==> src/rtl/alu_seq.sv <==
// Purpose: WIDTH-bit ALU; logic/add/sub/compare in one cycle, iterative MULU and SRL.
// Latency: 1 cycle for single-cycle ops and SRL by 0; WIDTH+1 for MULU; shamt+1 for SRL.
// Backpressure: start is taken only in IDLE or DONE; start during EXEC is dropped.
module alu_seq #(
    parameter int WIDTH = 8
) (
    input  logic             clk,
    input  logic             rst_n,
    input  logic             start,
    input  logic [WIDTH-1:0] a,
    input  logic [WIDTH-1:0] b,
    input  logic [2:0]       aluop,
    output logic             busy,
    output logic             done,
    output logic [WIDTH-1:0] r,
    output logic [WIDTH-1:0] r_hi,
    output logic             V,
    output logic             c3,
    output logic             z
);

    localparam int SW = $clog2(WIDTH);

    localparam logic [2:0] OP_AND  = 3'b000;
    localparam logic [2:0] OP_OR   = 3'b001;
    localparam logic [2:0] OP_ADD  = 3'b010;
    localparam logic [2:0] OP_SLTU = 3'b011;
    localparam logic [2:0] OP_MULU = 3'b100;
    localparam logic [2:0] OP_SRL  = 3'b101;
    localparam logic [2:0] OP_SUB  = 3'b110;
    localparam logic [2:0] OP_SLT  = 3'b111;

    typedef enum logic [1:0] {
        IDLE = 2'd0,
        EXEC = 2'd1,
        DONE = 2'd2
    } state_t;

    typedef struct packed {
        logic [WIDTH-1:0] lo;
        logic [WIDTH-1:0] hi;
        logic             v;
        logic             c;
    } res_t;

    state_t             state_q, state_d;
    logic [2*WIDTH-1:0] acc_q, acc_d;
    logic [WIDTH-1:0]   mcand_q, mcand_d;
    logic [SW:0]        cnt_q, cnt_d;
    logic               mul_q, mul_d;
    logic               load;
    res_t               sc_res, res_d;

    logic [WIDTH-1:0]   bin;
    logic [WIDTH:0]     add_full;
    logic               cin_msb;
    logic               ovf;
    logic [SW-1:0]      shamt;
    logic [WIDTH:0]     mul_sum;
    logic [2*WIDTH-1:0] acc_step;

    // aluop[2] doubles as binvert and carry-in, so SUB and SLT share the adder with ADD
    always_comb begin
        bin      = aluop[2] ? ~b : b;
        add_full = {1'b0, a} + {1'b0, bin} + {{WIDTH{1'b0}}, aluop[2]};
        cin_msb  = add_full[WIDTH-1] ^ a[WIDTH-1] ^ bin[WIDTH-1];
        ovf      = cin_msb ^ add_full[WIDTH];
        shamt    = b[SW-1:0];
        sc_res   = '0;
        case (aluop)
            OP_AND: sc_res.lo = a & b;
            OP_OR:  sc_res.lo = a | b;
            OP_ADD, OP_SUB: begin
                sc_res.lo = add_full[WIDTH-1:0];
                sc_res.v  = ovf;
                sc_res.c  = add_full[WIDTH];
            end
            OP_SLT: begin
                sc_res.lo = {{(WIDTH-1){1'b0}}, add_full[WIDTH-1] ^ ovf};
                sc_res.v  = ovf;
                sc_res.c  = add_full[WIDTH];
            end
            // carry of a + ~b + 1 is exactly "no borrow", i.e. a >= b unsigned
            OP_SLTU: begin
                sc_res.lo = {{(WIDTH-1){1'b0}}, (a < b)};
                sc_res.c  = (a >= b);
            end
            OP_SRL:  sc_res.lo = a;
            default: sc_res = '0;
        endcase
    end

    // Multiplier sits in the low half of acc and is consumed LSB first as the product shifts in
    always_comb begin
        mul_sum  = {1'b0, acc_q[2*WIDTH-1:WIDTH]} + (acc_q[0] ? {1'b0, mcand_q} : '0);
        acc_step = mul_q ? {mul_sum, acc_q[WIDTH-1:1]} : {1'b0, acc_q[2*WIDTH-1:1]};
    end

    always_comb begin
        state_d = state_q;
        acc_d   = acc_q;
        mcand_d = mcand_q;
        cnt_d   = cnt_q;
        mul_d   = mul_q;
        load    = 1'b0;
        res_d   = sc_res;
        case (state_q)
            IDLE, DONE: begin
                state_d = IDLE;
                if (start) begin
                    mcand_d = a;
                    mul_d   = (aluop == OP_MULU);
                    if (aluop == OP_MULU) begin
                        acc_d   = {{WIDTH{1'b0}}, b};
                        cnt_d   = (SW+1)'(WIDTH);
                        state_d = EXEC;
                    end else if (aluop == OP_SRL && shamt != '0) begin
                        acc_d   = {{WIDTH{1'b0}}, a};
                        cnt_d   = {1'b0, shamt};
                        state_d = EXEC;
                    end else begin
                        load    = 1'b1;
                        state_d = DONE;
                    end
                end
            end
            EXEC: begin
                acc_d = acc_step;
                cnt_d = cnt_q - (SW+1)'(1);
                if (cnt_q == (SW+1)'(1)) begin
                    state_d  = DONE;
                    load     = 1'b1;
                    res_d    = '0;
                    res_d.lo = acc_step[WIDTH-1:0];
                    if (mul_q) begin
                        res_d.hi = acc_step[2*WIDTH-1:WIDTH];
                    end
                end
            end
            default: state_d = IDLE;
        endcase
    end

    always_ff @(posedge clk or negedge rst_n) begin
        if (!rst_n) begin
            state_q <= IDLE;
            acc_q   <= '0;
            mcand_q <= '0;
            cnt_q   <= '0;
            mul_q   <= 1'b0;
            r       <= '0;
            r_hi    <= '0;
            V       <= 1'b0;
            c3      <= 1'b0;
            z       <= 1'b0;
        end else begin
            state_q <= state_d;
            acc_q   <= acc_d;
            mcand_q <= mcand_d;
            cnt_q   <= cnt_d;
            mul_q   <= mul_d;
            if (load) begin
                r    <= res_d.lo;
                r_hi <= res_d.hi;
                V    <= res_d.v;
                c3   <= res_d.c;
                z    <= (res_d.lo == '0);
            end
        end
    end

    assign busy = (state_q == EXEC);
    assign done = (state_q == DONE);

endmodule
==> config.mk <==
export PLATFORM = ihp-sg13g2
export DESIGN_NAME = alu_seq
export DESIGN_NICKNAME = d
export VERILOG_FILES = /design/src/rtl/alu_seq.sv
export SDC_FILE = /design/constraint.sdc
export NUM_CORES = 1
export LEC_CHECK = 0
export ABC_AREA = 1
export BUFFER_PORTS_ARGS = -buffer_cell sg13g2_buf_2
export CAP_MARGIN = 20
export CORE_MARGIN = 20
export CORE_UTILIZATION = 31
export DETAILED_ROUTE_END_ITERATION = 6
export PLACE_DENSITY_LB_ADDON = 0.12
export SLEW_MARGIN = 0
export SYNTH_ARGS = -nofsm -noshare
export SYNTH_HDL_FRONTEND = slang
export SYNTH_SLANG_ARGS = --single-unit
export TNS_END_PERCENT = 30
==> constraint.sdc <==
create_clock -name clk -period 1.8 [get_ports clk]
set_clock_uncertainty 0.05 [all_clocks]
set_input_delay 0.18 -clock clk [delete_from_list [all_inputs] [get_ports clk]]
set_output_delay 0.18 -clock clk [all_outputs]
set_load 0.02 [all_outputs]
==> run metrics, run 1 <==
status finished, final reports clean; Net count, final ~560; Min-Delay Path Class in2async; Total Power about 3.9 mW; hold_ws around 0.15 ns; WL/cell 24.8 um; global-route wire length before repair 21.0 mm; final worst-path cycle share 0.899; max_slew headroom 0.880; latest clock arrival within the worst-skew pair 0.18 ns; GR Overflow Total 0; Layout Cells excl Fill 540; initial antenna violation count 0; syn_nets about 480; dpl cells 525; Worst-path clk slew 0.03 ns; hold_buf cts 0; root buffer cell buf_8; core area 19000 sq um; num rows 36; leading cell type in the layout, fill and taps excluded nand2_1; Die ar. 32400 sq um; RSZ-0062 raised after global routing false; largest net degree at the start of global routing 9; 1st-iter DRT viols 125; Final Hold Vio Count 0; max cap viols 0; Mapped Avg Cell Area 13.2 sq um; Routability Congestion 0.496; vias in the first global route 3310; Final Max Tran Viols 0; mean number of vias per cell 5.95; CTS tree done; # port buffers 42; CP Launch Type input pin; vias 3214; largest fanout on the critical path 6; Power Dens Cells 568 nW/um^2; Clock Sinks 50; most frequent cells in the layout nand2_1, o21ai_1, inv_1; Die Wd 180 um; DRC Markers 0; Slew @ Worst Pin 0.301 ns; critical path type in2reg; synthesized area 6080 sq um; Initial Utilization 0.320; Tap Cells 0; max-fanout violation count 0; first-pass detailed-route iteration total 4; H-tree depth 3; Syn-to-layout area delta 12.4%; Synth Register Bits 50; Post-synth top flop dfrbpq_1; dpl hpwl 10.9 mm; synth unique cells 32; Setup TNS Final 0 ns; Synth top area share 0.403; GRT Total Usage 0.0559; I/O pins 43; ANT cells 0; clk buf depth 2; Max Clk Rate 618 MHz; leakage ~780 nW; Setup violations, final 0; synth warn 1; total wire length between 10 and 15 mm; Synth Instances 460; post-route ant nets 0; Die Y about 180 um; Arr. time, crit path roughly 1.6 ns; Synth area leader dfrbpq_1; post-route minimum period 1.62 ns; Setup crit end kind flip-flop; total CTS buffers 9; Synth area leaders dfrbpq_1, o21ai_1, nand2_1; IR Drop Worst-Case VDD ~8400 uV; share of cells above drive strength 1 0.156; CP Data Required Time 1.82 ns; Final Util 0.359; Seq/Total Area, Yosys 0.403
-- critical path, cell delays in order --
cell      delay (ns)
buf_2           0.15
xnor2_1         0.14
nor2_1          0.07
nand2b_1        0.11
nor2b_1         0.06
nor2_1          0.04
a22oi_1         0.12
nor2_1          0.06
nor3_1          0.14
nand2_1         0.11
a21oi_1         0.09
nand2_1         0.06
a21oi_1         0.08
nand2_1         0.08
nor2_2          0.07
nand2_2         0.05
nand2_2         0.03
-- registers in the layout, indices dropped and copies added, names as in the netlist --
| name | cells |
|---|---|
| acc_q | 16 |
| mcand_q | 8 |
| r | 8 |
| r_hi | 8 |
| cnt_q | 4 |
| state_q | 2 |
| V | 1 |
| c3 | 1 |
| mul_q | 1 |
| z | 1 |
-- synth_stat cells (all sizes together) (2+ instances only) --
master,instances
inv,54
nand2b,15
nor3,4
nor2,34
nor4,5
nor2b,7
or2,2
o21ai,65
a221oi,5
nand3,27
a22oi,14
dfrbpq,50
nand4,3
buf,20
mux2,2
xnor2,12
a21oi,37
a21o,3
nand2,98
-- worst paths after layout --
kind                       slack [ns]  startpoint  depth (start not counted)          to
setup / recovery                 0.18    aluop[2]                         17           z
hold / removal                   0.15       rst_n                          1  mcand_q[5]
max in group asynchronous        1.02       rst_n                          3          c3
hold reg to reg                  0.24     r_hi[4]                          2     r_hi[4]
setup reg to reg                 0.19    cnt_q[0]                         13           z
min in group clk                 0.17       start                          3  mcand_q[4]
-- layout make-up --
class	count	area, sq um
Inverter	54	325
Timing Repair Buffer	85	711
Fill cell	1304	12200
Multi-Input combinational cell	336	3100
Sequential cell	50	2450
Clock buffer	9	212
Clock inverter	6	32.7
-- cells by family (layout without fill, tap and decap cells) --
kind of cell / count (synthesis) / count (layout) / synth area share
multiplexers: 2 / 2 / 0.00597
AO/OA/AOI/OAI: 124 / 124 / 0.197
flip-flops: 50 / 50 / 0.403
XOR/XNOR: 13 / 13 / 0.0310
AND/OR/NAND/NOR: 197 / 197 / 0.276
buffers and inverters: 74 / 154 / 0.0872
-- power breakdown --
| part | switching (mW) | internal (mW) | total [mW] |
|---|---|---|---|
| clock network | 0.298 | 0.378 | 0.676 |
| logic | 0.664 | 0.413 | 1.08 |
| registers | 0.146 | 1.98 | 2.13 |
-- repair_timing --
| item | in CTS | in global routing |
|---|---|---|
| setup endpoints to repair | 0 | 2 |
| gates resized for setup | 0 | 1 |
| setup buffers | 0 | 0 |
-- layer usage --
layer,GRT usage,routed length (um)
Metal3,0.0928,6250
Metal5,0,0
Metal2,0.136,6910
Metal4,0,223
-- stage by stage --
step	instance area, sq um	worst slack, ns
after global routing	6830	0.00472
after CTS	6830	0.162
after floorplan	6080	0.311
final	6830	0.182
after global placement	6580	0.0501
after detailed placement	6580	0.00885
Power figures use the tool's default switching activity.
==> run 2, diff against run 1 <==
--- a/config.mk
+++ b/config.mk
@@ -9,7 +9,7 @@
 export BUFFER_PORTS_ARGS = -buffer_cell sg13g2_buf_2
 export CAP_MARGIN = 20
 export CORE_MARGIN = 20
-export CORE_UTILIZATION = 31
+export CORE_UTILIZATION = 50
 export DETAILED_ROUTE_END_ITERATION = 6
 export PLACE_DENSITY_LB_ADDON = 0.12
 export SLEW_MARGIN = 0
==> run 2 against run 1 <==
  * Clock-buffer cell count stayed put
  * Maximum frequency hardly changed
  * Final area fell by 0.93%
  * Flip-flop and latch count unchanged
  * First-iteration DRC count up 42%
  * Via count grew 2.3%
  * Highest routed layer unchanged
==> run metrics, run 2 (synthesis results as in run 1) <==
status finished, final reports clean (unchanged); num rows 28 (was 36); leading cell type in the layout, fill and taps excluded nand2_1 (unchanged); Final Hold Vio Count 0 (unchanged); most frequent cells in the layout nand2_1, o21ai_1, inv_1 (unchanged); latest clock arrival within the worst-skew pair 0.23 ns (was 0.18 ns); Slew @ Worst Pin 0.277 ns (was 0.301 ns); fillers 691 (was 1304); clock share of power 0.120 (was 0.174); Initial Utilization 0.522 (was 0.320); hold_ws 0.145 ns (was 0.153 ns); Int Pwr 2.58 mW (was 2.77 mW); initial antenna violation count 0 (unchanged); max cap viols 0 (unchanged); WL/cell 23.0 um (was 24.8 um); post-cts gate resize count 0 (unchanged); Clock Sinks 50 (unchanged); IR Drop Worst-Case VDD 5970 uV (was 8350 uV); vias in the first global route 3235 (was 3310); Routability Congestion 0.501 (was 0.496); Die Wd 150 um (was 180 um); root buffer cell buf_4 (was buf_8); CP Data Required Time 1.85 ns (was 1.82 ns); Final Max Tran Viols 0 (unchanged); DRC Markers 0 (unchanged); Switching Fraction 0.291 (was 0.285); Sequential Power Share 0.583 (was 0.548); final worst-path cycle share 0.899 (about the same); post-route ant nets 0 (unchanged); global-route wire length before repair 20.1 mm (was 21.0 mm); largest net degree at the start of global routing 9 (unchanged); Arr. time, crit path 1.67 ns (was 1.63 ns); Worst-path clk slew 0.05 ns (was 0.03 ns); # port buffers 42 (unchanged); Die Y 150 um (was 180 um); Min-Delay Path Class in2async (unchanged); Multi-input gate area 3100 sq um (unchanged); Die ar. 22600 sq um (was 32400 sq um); max_slew headroom 0.889 (was 0.880); Register Area 2450 sq um (about the same); leakage 327 nW (was 779 nW); max-fanout violation count 0 (unchanged); combinational power share 0.297 (was 0.277); hold_buf cts 0 (unchanged); ANT cells 0 (unchanged); largest fanout on the critical path 6 (unchanged); critical path type reg2reg (was in2reg); first-pass detailed-route iteration total 4 (unchanged); Setup violations, final 0 (unchanged); CP Launch Type flip-flop (was input pin); dpl hpwl 10.4 mm (was 10.9 mm); post-route minimum period 1.62 ns (about the same); Switch Pwr 1.06 mW (was 1.11 mW); max FFs per register 16 (unchanged); Tap Cells 0 (unchanged); 1st-iter DRT viols 177 (was 125); Biggest register acc_q (unchanged); CTS tree done (unchanged); I/O pins 43 (unchanged); RSZ-0062 raised after global routing false (unchanged); Max Clk Rate 618 MHz (about the same); mean number of vias per cell 6.06 (was 5.95); total wire length 12.5 mm (was 13.4 mm); core area 11600 sq um (was 19000 sq um); share of cells above drive strength 1 0.151 (was 0.156); GRT Total Usage 0.0782 (was 0.0559); Setup TNS Final 0 ns (unchanged); vias 3288 (was 3214); H-tree depth 3 (unchanged); Net count, final 561 (was 558); clk buf depth 2 (unchanged); GR Overflow Total 0 (unchanged); Power Dens Cells 538 nW/um^2 (was 568 nW/um^2); Syn-to-layout area delta 11.3% (was 12.4%); total CTS buffers 9 (unchanged); Setup crit end kind flip-flop (unchanged); setup bufs post-CTS 0 (unchanged)
[run 2: cell count changes in the layout (fill, tap and decap cells not counted), sizes merged]
cell,before,now
buf,94,97
[run 2: power groups by stage]
stage	clock network [mW]	registers [mW]	logic (mW)
2_1_floorplan	0	2.15	0.711
5_1_grt	0.489	2.15	1.21
3_3_place_gp	0	2.14	1.06
3_5_place_dp	0	2.14	1.09
4_1_cts	0.453	2.12	1.09
6_report	0.436	2.12	1.08
[run 2: final timing paths]
path                               start          to  slack [ns]  cells past startpoint
worst max-delay path            acc_q[0]     r_hi[7]        0.18                     16
worst min register to register   r_hi[2]     r_hi[2]        0.24                      2
worst max register to register  acc_q[0]     r_hi[7]        0.18                     16
worst min-delay path               rst_n   acc_q[15]        0.14                      1
min in group clk                    a[0]  mcand_q[0]        0.18                      3
max in group asynchronous          rst_n        r[7]        1.00                      3
[run 2: worst max-delay path, stage by stage (launching register included)]
cell,delay (ns)
dfrbpq_1,0.24
a21oi_1,0.09
nand2b_1,0.11
nand2b_1,0.11
nand2_1,0.07
nand2_1,0.07
nand2_2,0.05
nand2_1,0.07
nand2_2,0.05
nand2_1,0.06
nand2_2,0.05
nand2_1,0.07
nand2_2,0.05
nand2_2,0.06
nand3_1,0.05
nand4_1,0.14
o21ai_1,0.11
[run 2: through the flow]
| step | area [sq um] | power [mW] | utilization | cells | worst slack [ns] |
|---|---|---|---|---|---|
| after detailed placement | 6600 | 3.23 | 0.568 | 528 | 0.0616 |
| after global placement | 6600 | 3.20 | 0.568 | 528 | 0.0922 |
| after CTS | 6770 | 3.66 | 0.582 | 543 | 0.188 |
| after global routing | 6770 | 3.85 | 0.582 | 543 | 0.00343 |
| after floorplan | 6080 | 2.86 | - | 460 | 0.311 |
| final | 6770 | 3.64 | 0.582 | 543 | 0.181 |
[run 2: area by class of cell]
type	instances	share of cell area
clock inverter	6	0.00483
multi-input combinational	336	0.458
clock buffer	9	0.0193
timing repair buffer	88	0.108
inverter	54	0.0480
sequential	50	0.362
[run 2: per-layer routing]
metal,vias up,wire (um),GRT usage
Metal5,-,0,0
Metal4,0,617,0
Metal3,85,5460,0.121
Metal2,1479,6430,0.201
Metal1,1724,-,-
==> run 3, diff against run 2 <==
--- a/config.mk
+++ b/config.mk
@@ -8,6 +8,7 @@
 export ABC_AREA = 1
 export BUFFER_PORTS_ARGS = -buffer_cell sg13g2_buf_2
 export CAP_MARGIN = 20
+export CORE_ASPECT_RATIO = 0.9
 export CORE_MARGIN = 20
 export CORE_UTILIZATION = 50
 export DETAILED_ROUTE_END_ITERATION = 6
==> constraint.sdc (replaced) <==
create_clock -name clk -period 1.8 [get_ports clk]
set_clock_uncertainty 0.05 [all_clocks]
set_input_delay 0.18 -clock clk [delete_from_list [all_inputs] [get_ports clk]]
set_output_delay 0.18 -clock clk [all_outputs]
set_load 0.01 [all_outputs]
==> run 3 against run 2 <==
  * Worst setup slack got worse by 0.054 ns
  * Die area barely moved
  * Sequential power barely moved
==> run metrics, run 3 (synthesis results as in run 1) <==
status finished, final reports clean (unchanged); core area 11400 sq um (was 11600 sq um); Syn-to-layout area delta 10.6% (was 11.3%); max FFs per register 16 (unchanged); critical path, cell by cell inv_1 > nor4_2 > buf_2 > nand2_2 > buf_1 > o21ai_1 > nand2_1 > a21oi_1 > nand2_1 > a21oi_1 > nand2_1 > nor2_2 > nand2_2 > nand2_2 (was a21oi_1 > nand2b_1 > nand2b_1 > nand2_1 > nand2_1 > nand2_2 > nand2_1 > nand2_2 > nand2_1 > nand2_2 > nand2_1 > nand2_2 > nand2_2 > nand3_1 > nand4_1 > o21ai_1); Largest stage delay, worst path 0.20 ns (was 0.24 ns); H-tree depth 3 (unchanged); Min-Delay Path Class in2async (unchanged); Multi-input gate area 3100 sq um (unchanged); largest net degree at the start of global routing 9 (unchanged); Die ar. 22600 sq um (about the same); DRC Markers 0 (unchanged); Final Max Tran Viols 0 (unchanged); mean number of vias per cell 5.99 (was 6.06); IR Drop Worst-Case VDD 11700 uV (was 5970 uV); Power Dens Cells 536 nW/um^2 (was 538 nW/um^2); Initial Utilization 0.535 (was 0.522); first-pass detailed-route iteration total 4 (unchanged); latest clock arrival within the worst-skew pair 0.23 ns (about the same); max_slew headroom 0.878 (was 0.889); post-route minimum period 1.67 ns (was 1.62 ns); dpl cells 519 (was 528); CP Launch Type flip-flop (unchanged); critical path type reg2reg (unchanged); final worst-path cycle share 0.929 (was 0.899); hold_buf cts 0 (unchanged); global-route wire length before repair 19.9 mm (was 20.1 mm); Critical Path Stages 14 (was 16); Setup crit end kind flip-flop (unchanged); I/O pins 43 (unchanged); vias in the first global route 3374 (was 3235); total CTS buffers 9 (unchanged); vias 3221 (was 3288); 1st-iter DRT viols 151 (was 177); fillers 664 (was 691); Total Power 3.60 mW (was 3.64 mW); most frequent cells in the layout nand2_1, o21ai_1, inv_1 (unchanged); ANT cells 0 (unchanged); GRT Total Usage 0.0753 (was 0.0782); share of cells above drive strength 1 0.156 (was 0.151); Die Wd 156 um (was 150 um); # port buffers 42 (unchanged); Net count, final 556 (was 561); Worst-path clk slew 0.05 ns (about the same); CP Data Required Time 1.87 ns (was 1.85 ns); root buffer cell buf_4 (unchanged); WL/cell 23.4 um (was 23.0 um); Setup violations, final 0 (unchanged); Register Area 2450 sq um (about the same); worst r2r path cells 14 (was 16); CTS tree done (unchanged); Clock Sinks 50 (unchanged); Buf/Inv on CP 3 (was 0); Die Y 145 um (was 150 um); Arr. time, crit path 1.74 ns (was 1.67 ns); total wire length 12.6 mm (was 12.5 mm); initial antenna violation count 0 (unchanged); Routability Congestion 0.513 (was 0.501); leading cell type in the layout, fill and taps excluded nand2_1 (unchanged); max-fanout violation count 0 (unchanged); clk buf depth 2 (unchanged); largest fanout on the critical path 6 (unchanged); amount of wire on Metal4 after detailed routing 254 um (was 617 um); Metal2 wire length 6.04 mm (was 6.43 mm); post-route ant nets 0 (unchanged); dpl hpwl 10.3 mm (was 10.4 mm); num rows 26 (was 28); Slew @ Worst Pin 0.305 ns (was 0.277 ns); WL Metal3 6.31 mm (was 5.46 mm); Layout Cells excl Fill 538 (was 543); Final Hold Vio Count 0 (unchanged); top cell family by delay on the critical path simple AND/OR/NAND/NOR gates (unchanged); Biggest register acc_q (unchanged); leakage 315 nW (was 327 nW); max cap viols 0 (unchanged); Top Layer Used Metal4 (unchanged); Slowest-stage cell, CP dfrbpq_1 (unchanged); Tap Cells 0 (unchanged); GR Overflow Total 0 (unchanged); Max Clk Rate 598 MHz (was 618 MHz)
-- run 3: routing by layer --
metal | vias to the layer above | global-route usage
Metal4 | 0 | 0.000594
Metal1 | 1718 | -
Metal3 | 47 | 0.142
Metal5 | - | 0
Metal2 | 1456 | 0.159
-- run 3: where the power goes --
part	switching [mW]	total [mW]	internal (mW)
combinational	0.630	1.03	0.402
sequential	0.153	2.13	1.98
clock	0.244	0.439	0.194
total	1.03	3.60	2.57
-- run 3: metrics by stage --
step                instance area [sq um]  hold slack (ns)   util  setup TNS [ns]  setup slack (ns)
finish                               6720            0.147  0.591               0             0.127
global route                         6720            0.154  0.591        -0.00898          -0.00898
CTS                                  6690            0.160  0.588               0            0.0125
detailed placement                   6520            0.234  0.574               0            0.0133
global placement                     6520            0.225  0.574         -0.0134           -0.0134
floorplan                            6080            0.227      -               0             0.311
-- run 3: layout make-up --
type                            instances  area share
Timing Repair Buffer                   83       0.102
Clock buffer                            9      0.0194
Sequential cell                        50       0.365
Multi-Input combinational cell        336       0.461
Inverter                               54      0.0483
Clock inverter                          6     0.00486
-- run 3: path summary, 6_finish.rpt --
check	slack (ns)	end	start
hold reg to reg	0.25	r_hi[6]	r_hi[6]
max in group asynchronous	1.06	r_hi[6]	rst_n
setup / recovery	0.13	z	cnt_q[0]
setup reg to reg	0.13	z	cnt_q[0]
min in group clk	0.17	mcand_q[3]	a[3]
hold / removal	0.15	cnt_q[1]	rst_n
-- run 3: what timing repair did --
action / in CTS / in global routing
hold endpoints to repair: 0 / 0
setup buffers: 0 / 4
setup endpoints to repair: 0 / 4
gates resized for setup: 0 / 1
